`src/rtl/rho_arbiter.sv`:
```
// Two-requester round-robin front end for one shared rho diffusion layer.
// Latency: 1 cycle. Backpressure: both readys drop while a held response is unaccepted.
module rho_arbiter #(
    parameter int BLOCK_SIZE = 64
) (
    input  logic                 clk,
    input  logic                 rst,
    input  logic                 req0_valid,
    input  logic [0:BLOCK_SIZE/2-1] req0_data,
    output logic                 req0_ready,
    input  logic                 req1_valid,
    input  logic [0:BLOCK_SIZE/2-1] req1_data,
    output logic                 req1_ready,
    output logic                 rsp_valid,
    output logic [0:BLOCK_SIZE/2-1] rsp_data,
    output logic                 rsp_id,
    input  logic                 rsp_ready,
    output logic [15:0]          served0,
    output logic [15:0]          served1
);
    localparam int SIDE_SIZE = BLOCK_SIZE / 2;
    localparam int CW        = SIDE_SIZE / 4;

    // Each column is XORed with the parity of all four columns.
    function automatic logic [0:SIDE_SIZE-1] rho(input logic [0:SIDE_SIZE-1] w);
        logic [CW-1:0]          t;
        logic [0:SIDE_SIZE-1]   r;
        t = '0;
        for (int k = 0; k < 4; k++) t = t ^ w[k*CW +: CW];
        r = '0;
        for (int k = 0; k < 4; k++) r[k*CW +: CW] = w[k*CW +: CW] ^ t;
        return r;
    endfunction

    logic                 rsp_valid_q, rsp_valid_d;
    logic [0:SIDE_SIZE-1] rsp_data_q, rsp_data_d;
    logic                 rsp_id_q, rsp_id_d;
    logic                 last_q, last_d;
    logic [15:0]          served0_q, served0_d;
    logic [15:0]          served1_q, served1_d;

    logic can_accept, gnt_vld, gnt_id, xfer;

    always_comb begin
        can_accept = (!rsp_valid_q || rsp_ready) && !rst;
        gnt_vld    = req0_valid || req1_valid;
        gnt_id     = (req0_valid && req1_valid) ? ~last_q : req1_valid;
        xfer       = can_accept && gnt_vld;
        req0_ready = xfer && !gnt_id;
        req1_ready = xfer && gnt_id;

        rsp_valid_d = rsp_valid_q;
        rsp_data_d  = rsp_data_q;
        rsp_id_d    = rsp_id_q;
        last_d      = last_q;
        served0_d   = served0_q;
        served1_d   = served1_q;

        if (rsp_valid_q && rsp_ready) rsp_valid_d = 1'b0;
        if (xfer) begin
            rsp_valid_d = 1'b1;
            rsp_data_d  = rho(gnt_id ? req1_data : req0_data);
            rsp_id_d    = gnt_id;
            last_d      = gnt_id;
            if (gnt_id) served1_d = served1_q + 16'd1;
            else        served0_d = served0_q + 16'd1;
        end
    end

    // last resets to 1 so requester 0 wins the first tie.
    always_ff @(posedge clk or posedge rst) begin
        if (rst) begin
            rsp_valid_q <= 1'b0;
            rsp_data_q  <= '0;
            rsp_id_q    <= 1'b0;
            last_q      <= 1'b1;
            served0_q   <= '0;
            served1_q   <= '0;
        end else begin
            rsp_valid_q <= rsp_valid_d;
            rsp_data_q  <= rsp_data_d;
            rsp_id_q    <= rsp_id_d;
            last_q      <= last_d;
            served0_q   <= served0_d;
            served1_q   <= served1_d;
        end
    end

    assign rsp_valid = rsp_valid_q;
    assign rsp_data  = rsp_data_q;
    assign rsp_id    = rsp_id_q;
    assign served0   = served0_q;
    assign served1   = served1_q;
endmodule

```
`config.mk`:
```
export PLATFORM = asap7
export DESIGN_NAME = rho_arbiter
export DESIGN_NICKNAME = d
export VERILOG_FILES = /design/src/rtl/rho_arbiter.sv
export SDC_FILE = /design/constraint.sdc
export NUM_CORES = 1
export LEC_CHECK = 0
export BUFFER_PORTS_ARGS = -buffer_cell BUFx2_ASAP7_75t_R
export CAP_MARGIN = 20
export CORE_MARGIN = 1
export CORE_UTILIZATION = 38
export CORNER = BC
export CTS_BUF_LIST = BUFx16f_ASAP7_75t_R
export CTS_CLUSTER_SIZE = 25
export DETAILED_ROUTE_END_ITERATION = 7
export SYNTH_ARGS = -nofsm -noshare
export SYNTH_HDL_FRONTEND = slang
export SYNTH_SLANG_ARGS = --single-unit
```
`constraint.sdc`:
```
# times in ps, capacitances in fF
create_clock -name clk -period 340 [get_ports clk]
set_input_delay 34 -clock clk [delete_from_list [all_inputs] [get_ports clk]]
set_output_delay 34 -clock clk [all_outputs]
set_load 1 [all_outputs]
```
-- Word level (Yosys, flattened, before mapping)
Index checks and enable logic that the tools add are counted.
- bits in registers: 67
- output and inout bits: 68
- logic and storage cells: 35
- $add $sub $neg: 2
- multiplexer cells: 4
- bitwise operators: 9
- reduce and logical (&&, ||, !) cells: 14
- operators with widths (cell ; number):
    $xor A8 B8 Y8 ; 7
    $add A16 B1 Y16 const B ; 2
    $mux W32 ; 1
    $logic_and A1 B1 Y1 ; 6
    $reduce_and A2 Y1 ; 2
    $logic_not A1 Y1 ; 3
    $mux W1 ; 3
    $logic_or A1 B1 Y1 ; 2
    $not A1 Y1 ; 2
    $reduce_bool A2 Y1 ; 1

-- Longest topological paths before layout
Gate-level depths: netlist (run 1).
- depth in word-level cells: 7
- mapped depth: 7
- mapped depth without buffers: 5

-- Worst setup path after synthesis (run 1)
No wires, ideal clock.
- path kind: register to register
- from: reg last_q
- to: reg served0_q[15], in the netlist served0[15]
- library setup time: 15.2 ps
- arrival time: 209.9 ps
- data required time: 324.8 ps
- slack: 114.8 ps
- stages on the path, launching flop included: 8
- path buffers: 2
- clock period less this slack: 225.2 ps
- cell sequence: DFFASRHQNx1 > BUFx6f > AND2x4 > OR5x1 > OR5x1 > BUFx3 > OR5x1 > XNOR2x1
- word-level cells in the longest chain between the ends: 4
- ends and longest elaborated chain (element ; RTL line ; RTL):
    start, declared ; 38 ; logic last_q, last_d;
    start signal, assigned ; 83 ; last_q <= last_d;
    $not A1 Y1 ; 47 ; gnt_id = (req0_valid && req1_valid) ? ~last_q : req1_valid;
    $mux W1 ; 47 ;
    $not A1 Y1 (no line) ; n/a ;
    $reduce_and A2 Y1 (no line) ; n/a ;
    end signal, assigned ; 84 ; served0_q <= served0_d;
    end, declared ; 39 ; logic [15:0] served0_q, served0_d;
No other way between the ends.
A chain may end at the register's enable or synchronous reset.

-- Worst setup path after layout (run 1)
- from: reg last_q
- to: out req1_ready
- word-level cells in the longest chain between the ends: 3
- ends and longest elaborated chain (element ; RTL line ; RTL):
    $not A1 Y1 ; 47 ;
    $mux W1 ; 47 ;
    $logic_and A1 B1 Y1 ; 50 ; req1_ready = xfer && gnt_id;
    end, declared ; 13 ; output logic req1_ready,
No other way between the ends.

==> metrics.md, run 1 <==
| Metric | Value |
|---|---|
| Final hold violations | `0` |
| Final #Nets | `750` |
| RSZ-0062 raised after global routing | `false` |
| # Max-Cap Violations | `0` |
| Number of global-route vias before repair | `4985` |
| Initial Util | `0.390` |
| Diode count | `0` |
| Hold_buf cts | `0` |
| Status | `complete, no violations` |
| Placed Area | `83.9 um2` |
| IO buf count | `136` |
| IO Count | `137` |
| Mean Syn Cell Area | `0.143 um2` |
| Die height | `15.5 um` |
| GRT Resource Usage Total | `0.0763` |
| Clock root buffer | `BUFx16f` |
| CTS Buffer Depth | `2` |
| Area Growth Syn to Fin | `25.2%` |
| Fmax | `3.56 GHz` |
| Vias per cell | `6.44` |
| Setup TNS | `0 ps` |
| Synth Register Bits | `67` |
| Largest net degree at the start of global routing | `44` |
| Core area | `179 um2` |
| Die Wd | `15.5 um` |
| DR WL/cell | `1.91 um` |
| Filler Cells Inserted | `952` |
| Reg clk slew, reported paths | `8 ps` |
| CTS sink cnt | `67` |
| Max VDD drop | `0.00409 V` |
| Global route overflow | `0` |
| Startpoint Class | `flip-flop` |
| Critical path class | `reg -> out` |
| GPL Wtd Cong | `0.578` |
| Final critical-path share of the clock period | `0.825` |
| Total Routed Length | `1.50 mm` |
| Cell area after layout | `87.2 um2` |
| PostCTS Resize Cnt | `0` |
| Post-synth top area share | `0.365` |
| Synth area leader | `DFFASRHQNx1` |
| Tmin final | `281 ps` |
| Initial drt markers | `75` |
| Cell Area, Synth | `69.7 um2` |
| Seq/Total Area, Yosys | `0.365` |
| Slew Limit Fails | `0` |
| Max_slew headroom | `0.565` |
| H-tree depth | `3` |
| Worst-Margin Slew | `139 ps` |
| Residual DRC count | `0` |
| Setup Buffers After CTS | `0` |
| CP Capture Type | `output port` |
| PD cells | `15000 nW/um2` |
| TritonRoute pass-1 iters | `4` |
| Worst hold path type | `in -> reg` |
| Vias | `5047` |
| Skew-Pair Late Insertion Delay | `38 ps` |
| ANT nets after route | `0` |
| Endpoints failing setup | `0` |
| Ys Warns | `1` |
| Distinct cells, synth | `26` |
| Dominant cells by area after synthesis | `DFFASRHQNx1 36%, XNOR2x2 18%, OA211x2 6.4%` |
| Core Rows | `49` |
| Max FO, Critical Path | `28` |
| First-pass GRT wire length | `2.39 mm` |
| Num CTS Buffers | `9` |
| Leakage power | `49.9 nW` |
| Clk_skew | `3.91 ps` |
| Multi-input logic area | `39.2 um2` |
| Cells after Synth | `488` |
| Layout cell share with drive strength beyond 1 | `0.501` |
| Worst EP required | `306 ps` |
| Reg area | `25.4 um2` |
| TritonCTS clock tree | `built` |
| Hpwl dp | `1.18 mm` |
| Total die area | `242 um2` |
| Worst EP arrival | `247 ps` |
## report_power, final
group	internal, W	total (W)	switching (W)
logic	0.000294	0.000507	0.000213
clock network	0.000247	0.000384	0.000137
registers	0.000355	0.000416	0.0000607
## synthesized netlist by cell type (all sizes together)
| cell type | count |
|---|---|
| OR5 | 8 |
| AOI21 | 10 |
| XNOR2 | 81 |
| OAI21 | 6 |
| AO21 | 47 |
| OR3 | 11 |
| NOR3 | 1 |
| AND3 | 8 |
| TIEHI | 1 |
| OA211 | 38 |
| XOR2 | 14 |
| OR4 | 12 |
| OA31 | 9 |
| NOR2 | 15 |
| AND2 | 28 |
| INV | 68 |
| NAND2 | 16 |
| OA21 | 4 |
| BUF | 26 |
| AOI221 | 3 |
| DFFASRHQN | 67 |
| OR2 | 15 |
## layer usage
layer  track usage  wire length, um  vias up
M4          0.0296              132       75
M1               -                -     1924
M3           0.152              715      286
M6               0                0        0
M7               0                0        -
M5          0.0265               73        0
M2           0.165              574     2762
## final cells by class
| class | instances | share of cell area |
|---|---|---|
| inverter | 68 | 0.0343 |
| sequential | 67 | 0.291 |
| clock inverter | 7 | 0.00502 |
| tie | 67 | 0.0336 |
| multi-input combinational | 326 | 0.450 |
| clock buffer | 9 | 0.0331 |
| timing repair buffer | 142 | 0.120 |
| tap | 98 | 0.0328 |
## final timing paths
check	from	end	slack [ps]	cells past startpoint
max in group asynchronous	rst	served1[13]$_DFFE_PP0P_	225	3
max reg2reg	last_q$_DFFE_PP1P_	served0[15]$_DFFE_PP0P_	85	5
max	last_q$_DFFE_PP1P_	req1_ready	59	4
min in group asynchronous	rst	rsp_data[22]$_DFFE_PP0P_	35	2
min reg2reg	rsp_data[6]$_DFFE_PP0P_	rsp_data[6]$_DFFE_PP0P_	41	1
min	rsp_ready	rsp_valid$_DFFE_PP0P_	22	3
## state kept, by name, summed over array words and instances (netlist names)
| register | flops |
|---|---|
| rsp_data | 32 |
| served0 | 16 |
| last_q | 1 |
| rsp_id | 1 |
| served1 | 16 |
| rsp_valid | 1 |
## worst max-delay path, cell delays in order (launching register included)
cell	delay, ps
DFFASRHQNx1	60
OAI21x1	56
BUFx3	42
NOR2x1	23
BUFx2	19
## cell families after synthesis
| logic type | count (synthesis) | synth area share |
|---|---|---|
| buffers and inverters | 94 | 0.0724 |
| AND/OR/NAND/NOR | 114 | 0.151 |
| AO/OA/AOI/OAI | 117 | 0.192 |
| flip-flops | 67 | 0.365 |
| other | 1 | 0.000628 |
| XOR/XNOR | 95 | 0.219 |
## metrics by stage
stage / power [W] / util / setup slack (ps) / instances / hold slack, ps
after floorplan: 0.000794 / - / 115 / 554 / 36.9
after global placement: 0.000927 / 0.470 / 83.2 / 768 / 40.2
after detailed placement: 0.000931 / 0.470 / 80.7 / 768 / 40.5
after CTS: 0.00132 / 0.488 / 60.7 / 784 / 21.4
after global routing: 0.00135 / 0.488 / 48.1 / 784 / 21.0
final: 0.00131 / 0.488 / 59.4 / 784 / 21.7
## layout by cell type, fill, tap and decap left out, types with 4 or more instances in the layout
master	instances
AO21x1	47
OR5x1	8
AND2x2	27
BUFx3	5
XOR2x2	14
OR2x2	15
TIEHIx1	67
OA211x2	38
AND3x1	8
OR4x1	12
BUFx16f	9
AOI21x1	10
INVx1	69
BUFx2	136
DFFASRHQNx1	67
OA31x2	9
OR3x1	10
OA21x2	4
XNOR2x2	78
OAI21x1	6
NOR2x1	15
NAND2x1	16
Note: power is estimated with default switching activity, not from simulation.
==> inputs of run 2 (changes only) <==
Clock period 340 ps to 240 ps, I/O delays scaled along.
==> metrics.md, run 2 (same netlist as run 1, synthesis figures left out) <==
| Metric | Value |
|---|---|
| Endpoints failing setup | `0` |
| Die Wd | `15.5 um` |
| Clock root buffer | `BUFx16f` |
| Diode count | `0` |
| Worst EP required | `216 ps` |
| Hold path depth | `3` |
| Leakage power | `50.6 nW` |
| Worst-path cell chain | `BUFx4f -> OA21x2 -> NOR2x1 -> BUFx2` |
| Fmax | `4.38 GHz` |
| Layout cell share with drive strength beyond 1 | `0.509` |
| Global route overflow | `0` |
| Tot Pwr | `0.00188 W` |
| ANT nets after route | `0` |
| Largest register FFs | `32` |
| Core area | `179 um2` |
| Cells on worst reg2reg path | `5` |
| Max FO, Critical Path | `34` |
| Skew-Pair Late Insertion Delay | `37 ps` |
| Total Routed Length | `1.51 mm` |
| Max_slew headroom | `0.662` |
| Initial Util | `0.390` |
| CP max stage cell | `DFFASRHQNx1` |
| Num CTS Buffers | `9` |
| Critical path class | `reg -> out` |
| Die height | `15.5 um` |
| Most common cell after layout, fill and taps aside | `BUFx2` |
| Total die area | `242 um2` |
| TritonCTS clock tree | `built` |
| Core Rows | `49` |
| Largest stage delay on the critical path | `50 ps` |
| RSZ-0062 raised after global routing | `false` |
| Tmin final | `228 ps` |
| TritonRoute pass-1 iters | `4` |
| Reg clk slew, reported paths | `9 ps` |
| Vias per cell | `6.40` |
| # Max-Cap Violations | `0` |
| Largest net degree at the start of global routing | `38` |
| Hpwl dp | `1.18 mm` |
| Clk_skew | `2.95 ps` |
| Number of global-route vias before repair | `5058` |
| Startpoint Class | `flip-flop` |
| Setup TNS | `0 ps` |
| Setup Buffers After CTS | `0` |
| Final hold violations | `0` |
| GPL Wtd Cong | `0.569` |
| First-pass GRT wire length | `2.41 mm` |
| Commonest cells after routing, fill and taps aside | `136 x BUFx2, 78 x XNOR2x2, 67 x INVx1, 67 x DFFASRHQNx1, 67 x TIEHIx1` |
| Filler Cells Inserted | `961` |
| Slew Limit Fails | `0` |
| CTS Buffer Depth | `2` |
| Worst hold path type | `in -> reg` |
| Worst-Margin Slew | `108 ps` |
| GRT Resource Usage Total | `0.0766` |
| Area Growth Syn to Fin | `26.2%` |
| Initial drt markers | `76` |
| Vias | `5056` |
| CP Capture Type | `output port` |
| IO buf count | `136` |
| DR WL/cell | `1.91 um` |
| Worst EP arrival | `204 ps` |
| Residual DRC count | `0` |
| IO Count | `137` |
| CTS sink cnt | `67` |
| Final critical-path share of the clock period | `0.952` |
| Final #Nets | `756` |
| H-tree depth | `3` |
| PD cells | `21400 nW/um2` |
| Max VDD drop | `0.00629 V` |
| Status | `complete, no violations` |
==> run 2: metal layers <==
| layer | up-vias | share of wire | wire length, um | track usage |
|---|---|---|---|---|
| M5 | 0 | 0.052 | 79 | 0.0317 |
| M1 | 1937 | - | - | - |
| M3 | 270 | 0.47 | 701 | 0.150 |
| M4 | 73 | 0.093 | 140 | 0.0301 |
| M2 | 2776 | 0.39 | 584 | 0.164 |
| M6 | 0 | 0 | 0 | 0 |
| M7 | - | 0 | 0 | 0 |
==> run 2: layout make-up <==
| class | instances | area (um2) | share of cell area |
|---|---|---|---|
| clock inverters | 7 | 0.539 | 0.00614 |
| inverters | 68 | 2.99 | 0.0340 |
| flip-flops and latches | 67 | 25.4 | 0.289 |
| clock buffers | 9 | 2.89 | 0.0328 |
| well taps | 98 | 2.86 | 0.0325 |
| multi-input cells | 326 | 39.2 | 0.446 |
| repair buffers | 148 | 11.1 | 0.126 |
| tie cells | 67 | 2.93 | 0.0333 |
==> run 2: worst max-delay path, delay by kind of cell, from the launching register on <==
kind | cells | cell delay (ps)
AO/OA/AOI/OAI | 1 | 38
buffers and inverters | 2 | 51
flip-flops | 1 | 50
AND/OR/NAND/NOR | 1 | 23
==> run 2: final timing paths <==
kind	from	end	slack [ps]
max in group asynchronous	rst	rsp_data[1]$_DFFE_PP0P_	155
worst min-delay path	rsp_ready	rsp_valid$_DFFE_PP0P_	13
worst max-delay path	last_q$_DFFE_PP1P_	req0_ready	12
worst max register to register	served1[1]$_DFFE_PP0P_	served1[12]$_DFFE_PP0P_	15
min in group asynchronous	rst	rsp_data[16]$_DFFE_PP0P_	17
worst min register to register	rsp_data[6]$_DFFE_PP0P_	rsp_data[6]$_DFFE_PP0P_	41
==> run 2: what timing repair did <==
item	CTS	global route
resized for setup	0	1
endpoints found under the setup margin	0	1
hold buffers	0	0
==> run 2: where the power goes <==
group          switching (W)  internal [W]  total (W)
registers          0.0000736      0.000503   0.000576
logic               0.000316      0.000430   0.000746
clock network       0.000205      0.000354   0.000560
total               0.000595       0.00129    0.00188
==> run 2: per-stage QoR <==
step | std cells | area [um2] | hold WS, ps | setup slack [ps] | utilization
6_report | 790 | 87.9 | 12.7 | 11.6 | 0.492
5_1_grt | 790 | 87.9 | 10.7 | 3.51 | 0.492
4_1_cts | 790 | 87.9 | 10.4 | 3.11 | 0.492
3_5_place_dp | 774 | 84.5 | 40.5 | 18.8 | 0.473
3_3_place_gp | 774 | 84.5 | 40.4 | 20.9 | 0.473
2_1_floorplan | 554 | 72.6 | 35.8 | 14.8 | -
==> inputs of run 3 (changes only) <==
Settings changed: PLACE_DENSITY from default to 0.71.
==> metrics.md, run 3 (same netlist as run 1, synthesis figures left out) <==
| Metric | Value |
|---|---|
| Status | `complete, no violations` |
| Crit-path leading delay family | `simple AND/OR/NAND/NOR gates` |
| Initial Util | `0.390` |
| Vias per cell | `6.45` |
| Startpoint Class | `flip-flop` |
| Max FO, Critical Path | `54` |
| Die Wd | `15.5 um` |
| H-tree depth | `3` |
| Largest net degree at the start of global routing | `55` |
| Clock power frac | `0.292` |
| Sequential power share | `0.306` |
| ANT nets after route | `0` |
| Worst Path Buf+Inv | `2` |
| # Max-Cap Violations | `0` |
| Net Sw Frac | `0.315` |
| Global route overflow | `0` |
| Final #Nets | `757` |
| IO Count | `137` |
| P_int | `0.00129 W` |
| CTS sink cnt | `67` |
| Worst EP required | `216 ps` |
| Filler Cells Inserted | `899` |
| Fmax | `4.24 GHz` |
| Worst EP arrival | `212 ps` |
| CTS Buffer Depth | `2` |
| Total die area | `242 um2` |
| GPL Wtd Cong | `0.552` |
| Hpwl dp | `1.24 mm` |
| TritonRoute pass-1 iters | `4` |
| Diode count | `0` |
| Layout cell share with drive strength beyond 1 | `0.509` |
| Area Growth Syn to Fin | `26.2%` |
| PostCTS Resize Cnt | `0` |
| Tot Pwr | `0.00188 W` |
| Reg clk slew, reported paths | `8 ps` |
| CP Capture Type | `output port` |
| Most used cell along the critical path | `NOR2x1` |
| Critical path class | `reg -> out` |
| Leakage power | `50.6 nW` |
| First-pass GRT wire length | `2.46 mm` |
| Clk_skew | `3.79 ps` |
| Slew Limit Fails | `0` |
| RSZ-0062 raised after global routing | `true` |
| Vias | `5104` |
| Layout Utilization | `0.492` |
| Initial drt markers | `119` |
| PD cells | `21400 nW/um2` |
| Largest stage delay on the critical path | `46 ps` |
| TritonCTS clock tree | `built` |
| Number of global-route vias before repair | `5058` |
| Skew-Pair Late Insertion Delay | `38 ps` |
| Hold WS | `14.0 ps` |
| Final critical-path share of the clock period | `0.984` |
| Hold_buf cts | `0` |
| Worst-Margin Slew | `111 ps` |
| Largest register FFs | `32` |
| Clock root buffer | `BUFx16f` |
| Commonest cells after routing, fill and taps aside | `136 x BUFx2, 78 x XNOR2x2, 67 x INVx1, 67 x DFFASRHQNx1, 67 x TIEHIx1` |
| GRT Resource Usage Total | `0.0795` |
| Die height | `15.5 um` |
| Worst-path cell chain | `NOR2x1 -> OR3x2 -> BUFx6f -> NOR2x1 -> BUFx2` |
| Final hold violations | `0` |
| Tmin final | `236 ps` |
| Setup TNS | `0 ps` |
| CP max stage cell | `DFFASRHQNx1` |
| Net Switching | `0.000593 W` |
| Max_slew headroom | `0.652` |
| Total Routed Length | `1.55 mm` |
| Combinational group share of total power | `0.403` |
| IO buf count | `136` |
| Num CTS Buffers | `9` |
| Most common cell after layout, fill and taps aside | `BUFx2` |
| Endpoints failing setup | `0` |
| Core area | `179 um2` |
| Core Rows | `49` |
| Worst hold path type | `in -> reg` |
| Max VDD drop | `0.00658 V` |
| Setup Buffers After CTS | `0` |
| DR WL/cell | `1.96 um` |
| Residual DRC count | `0` |
## run 3: per-stage QoR
step / std cells / worst slack (ps) / area, um2
after floorplan: 554 / 14.8 / 72.6
after global placement: 775 / 22.5 / 84.6
after detailed placement: 775 / 19.5 / 84.6
after CTS: 791 / 0.0229 / 87.9
after global routing: 791 / -6.24 / 87.9
final: 791 / 3.91 / 87.9
## run 3: area by class of cell
type	instances	area [um2]	area share
multi-input combinational	326	39.2	0.446
sequential	67	25.4	0.289
timing repair buffer	149	11.2	0.128
inverter	68	2.99	0.0340
tie	67	2.93	0.0333
clock buffer	9	2.89	0.0328
tap	98	2.86	0.0325
clock inverter	7	0.452	0.00514
## run 3: worst min-delay path: stages
cell    delay (ps)
BUFx2           12
NOR2x1           9
OR2x2           17
## run 3: power groups by stage
stage | Sequential (W) | Clock (W) | Combinational, W
6_report | 0.000575 | 0.000549 | 0.000757
5_1_grt | 0.000581 | 0.000569 | 0.000794
4_1_cts | 0.000575 | 0.000554 | 0.000764
3_5_place_dp | 0.000580 | 0 | 0.000762
3_3_place_gp | 0.000578 | 0 | 0.000754
2_1_floorplan | 0.000580 | 0 | 0.000544
## run 3: layer usage
metal	vias to the layer above	wire length, um	track usage
M5	0	65	0.0244
M6	0	0	0
M1	1938	-	-
M2	2753	550	0.166
M7	-	0	0
M4	65	190	0.0417
M3	348	740	0.158
## run 3: path summary, 6_finish.rpt
path,slack (ps),start,cells past startpoint,to
min in group asynchronous,15,rst,2,rsp_data[0]$_DFFE_PP0P_
max reg2reg,15,rsp_valid$_DFFE_PP0P_,5,rsp_data[13]$_DFFE_PP0P_
max in group asynchronous,151,rst,3,served1[14]$_DFFE_PP0P_
min reg2reg,39,rsp_data[6]$_DFFE_PP0P_,1,rsp_data[6]$_DFFE_PP0P_
max,4,rsp_valid$_DFFE_PP0P_,5,req1_ready
min,14,rsp_ready,3,rsp_valid$_DFFE_PP0P_
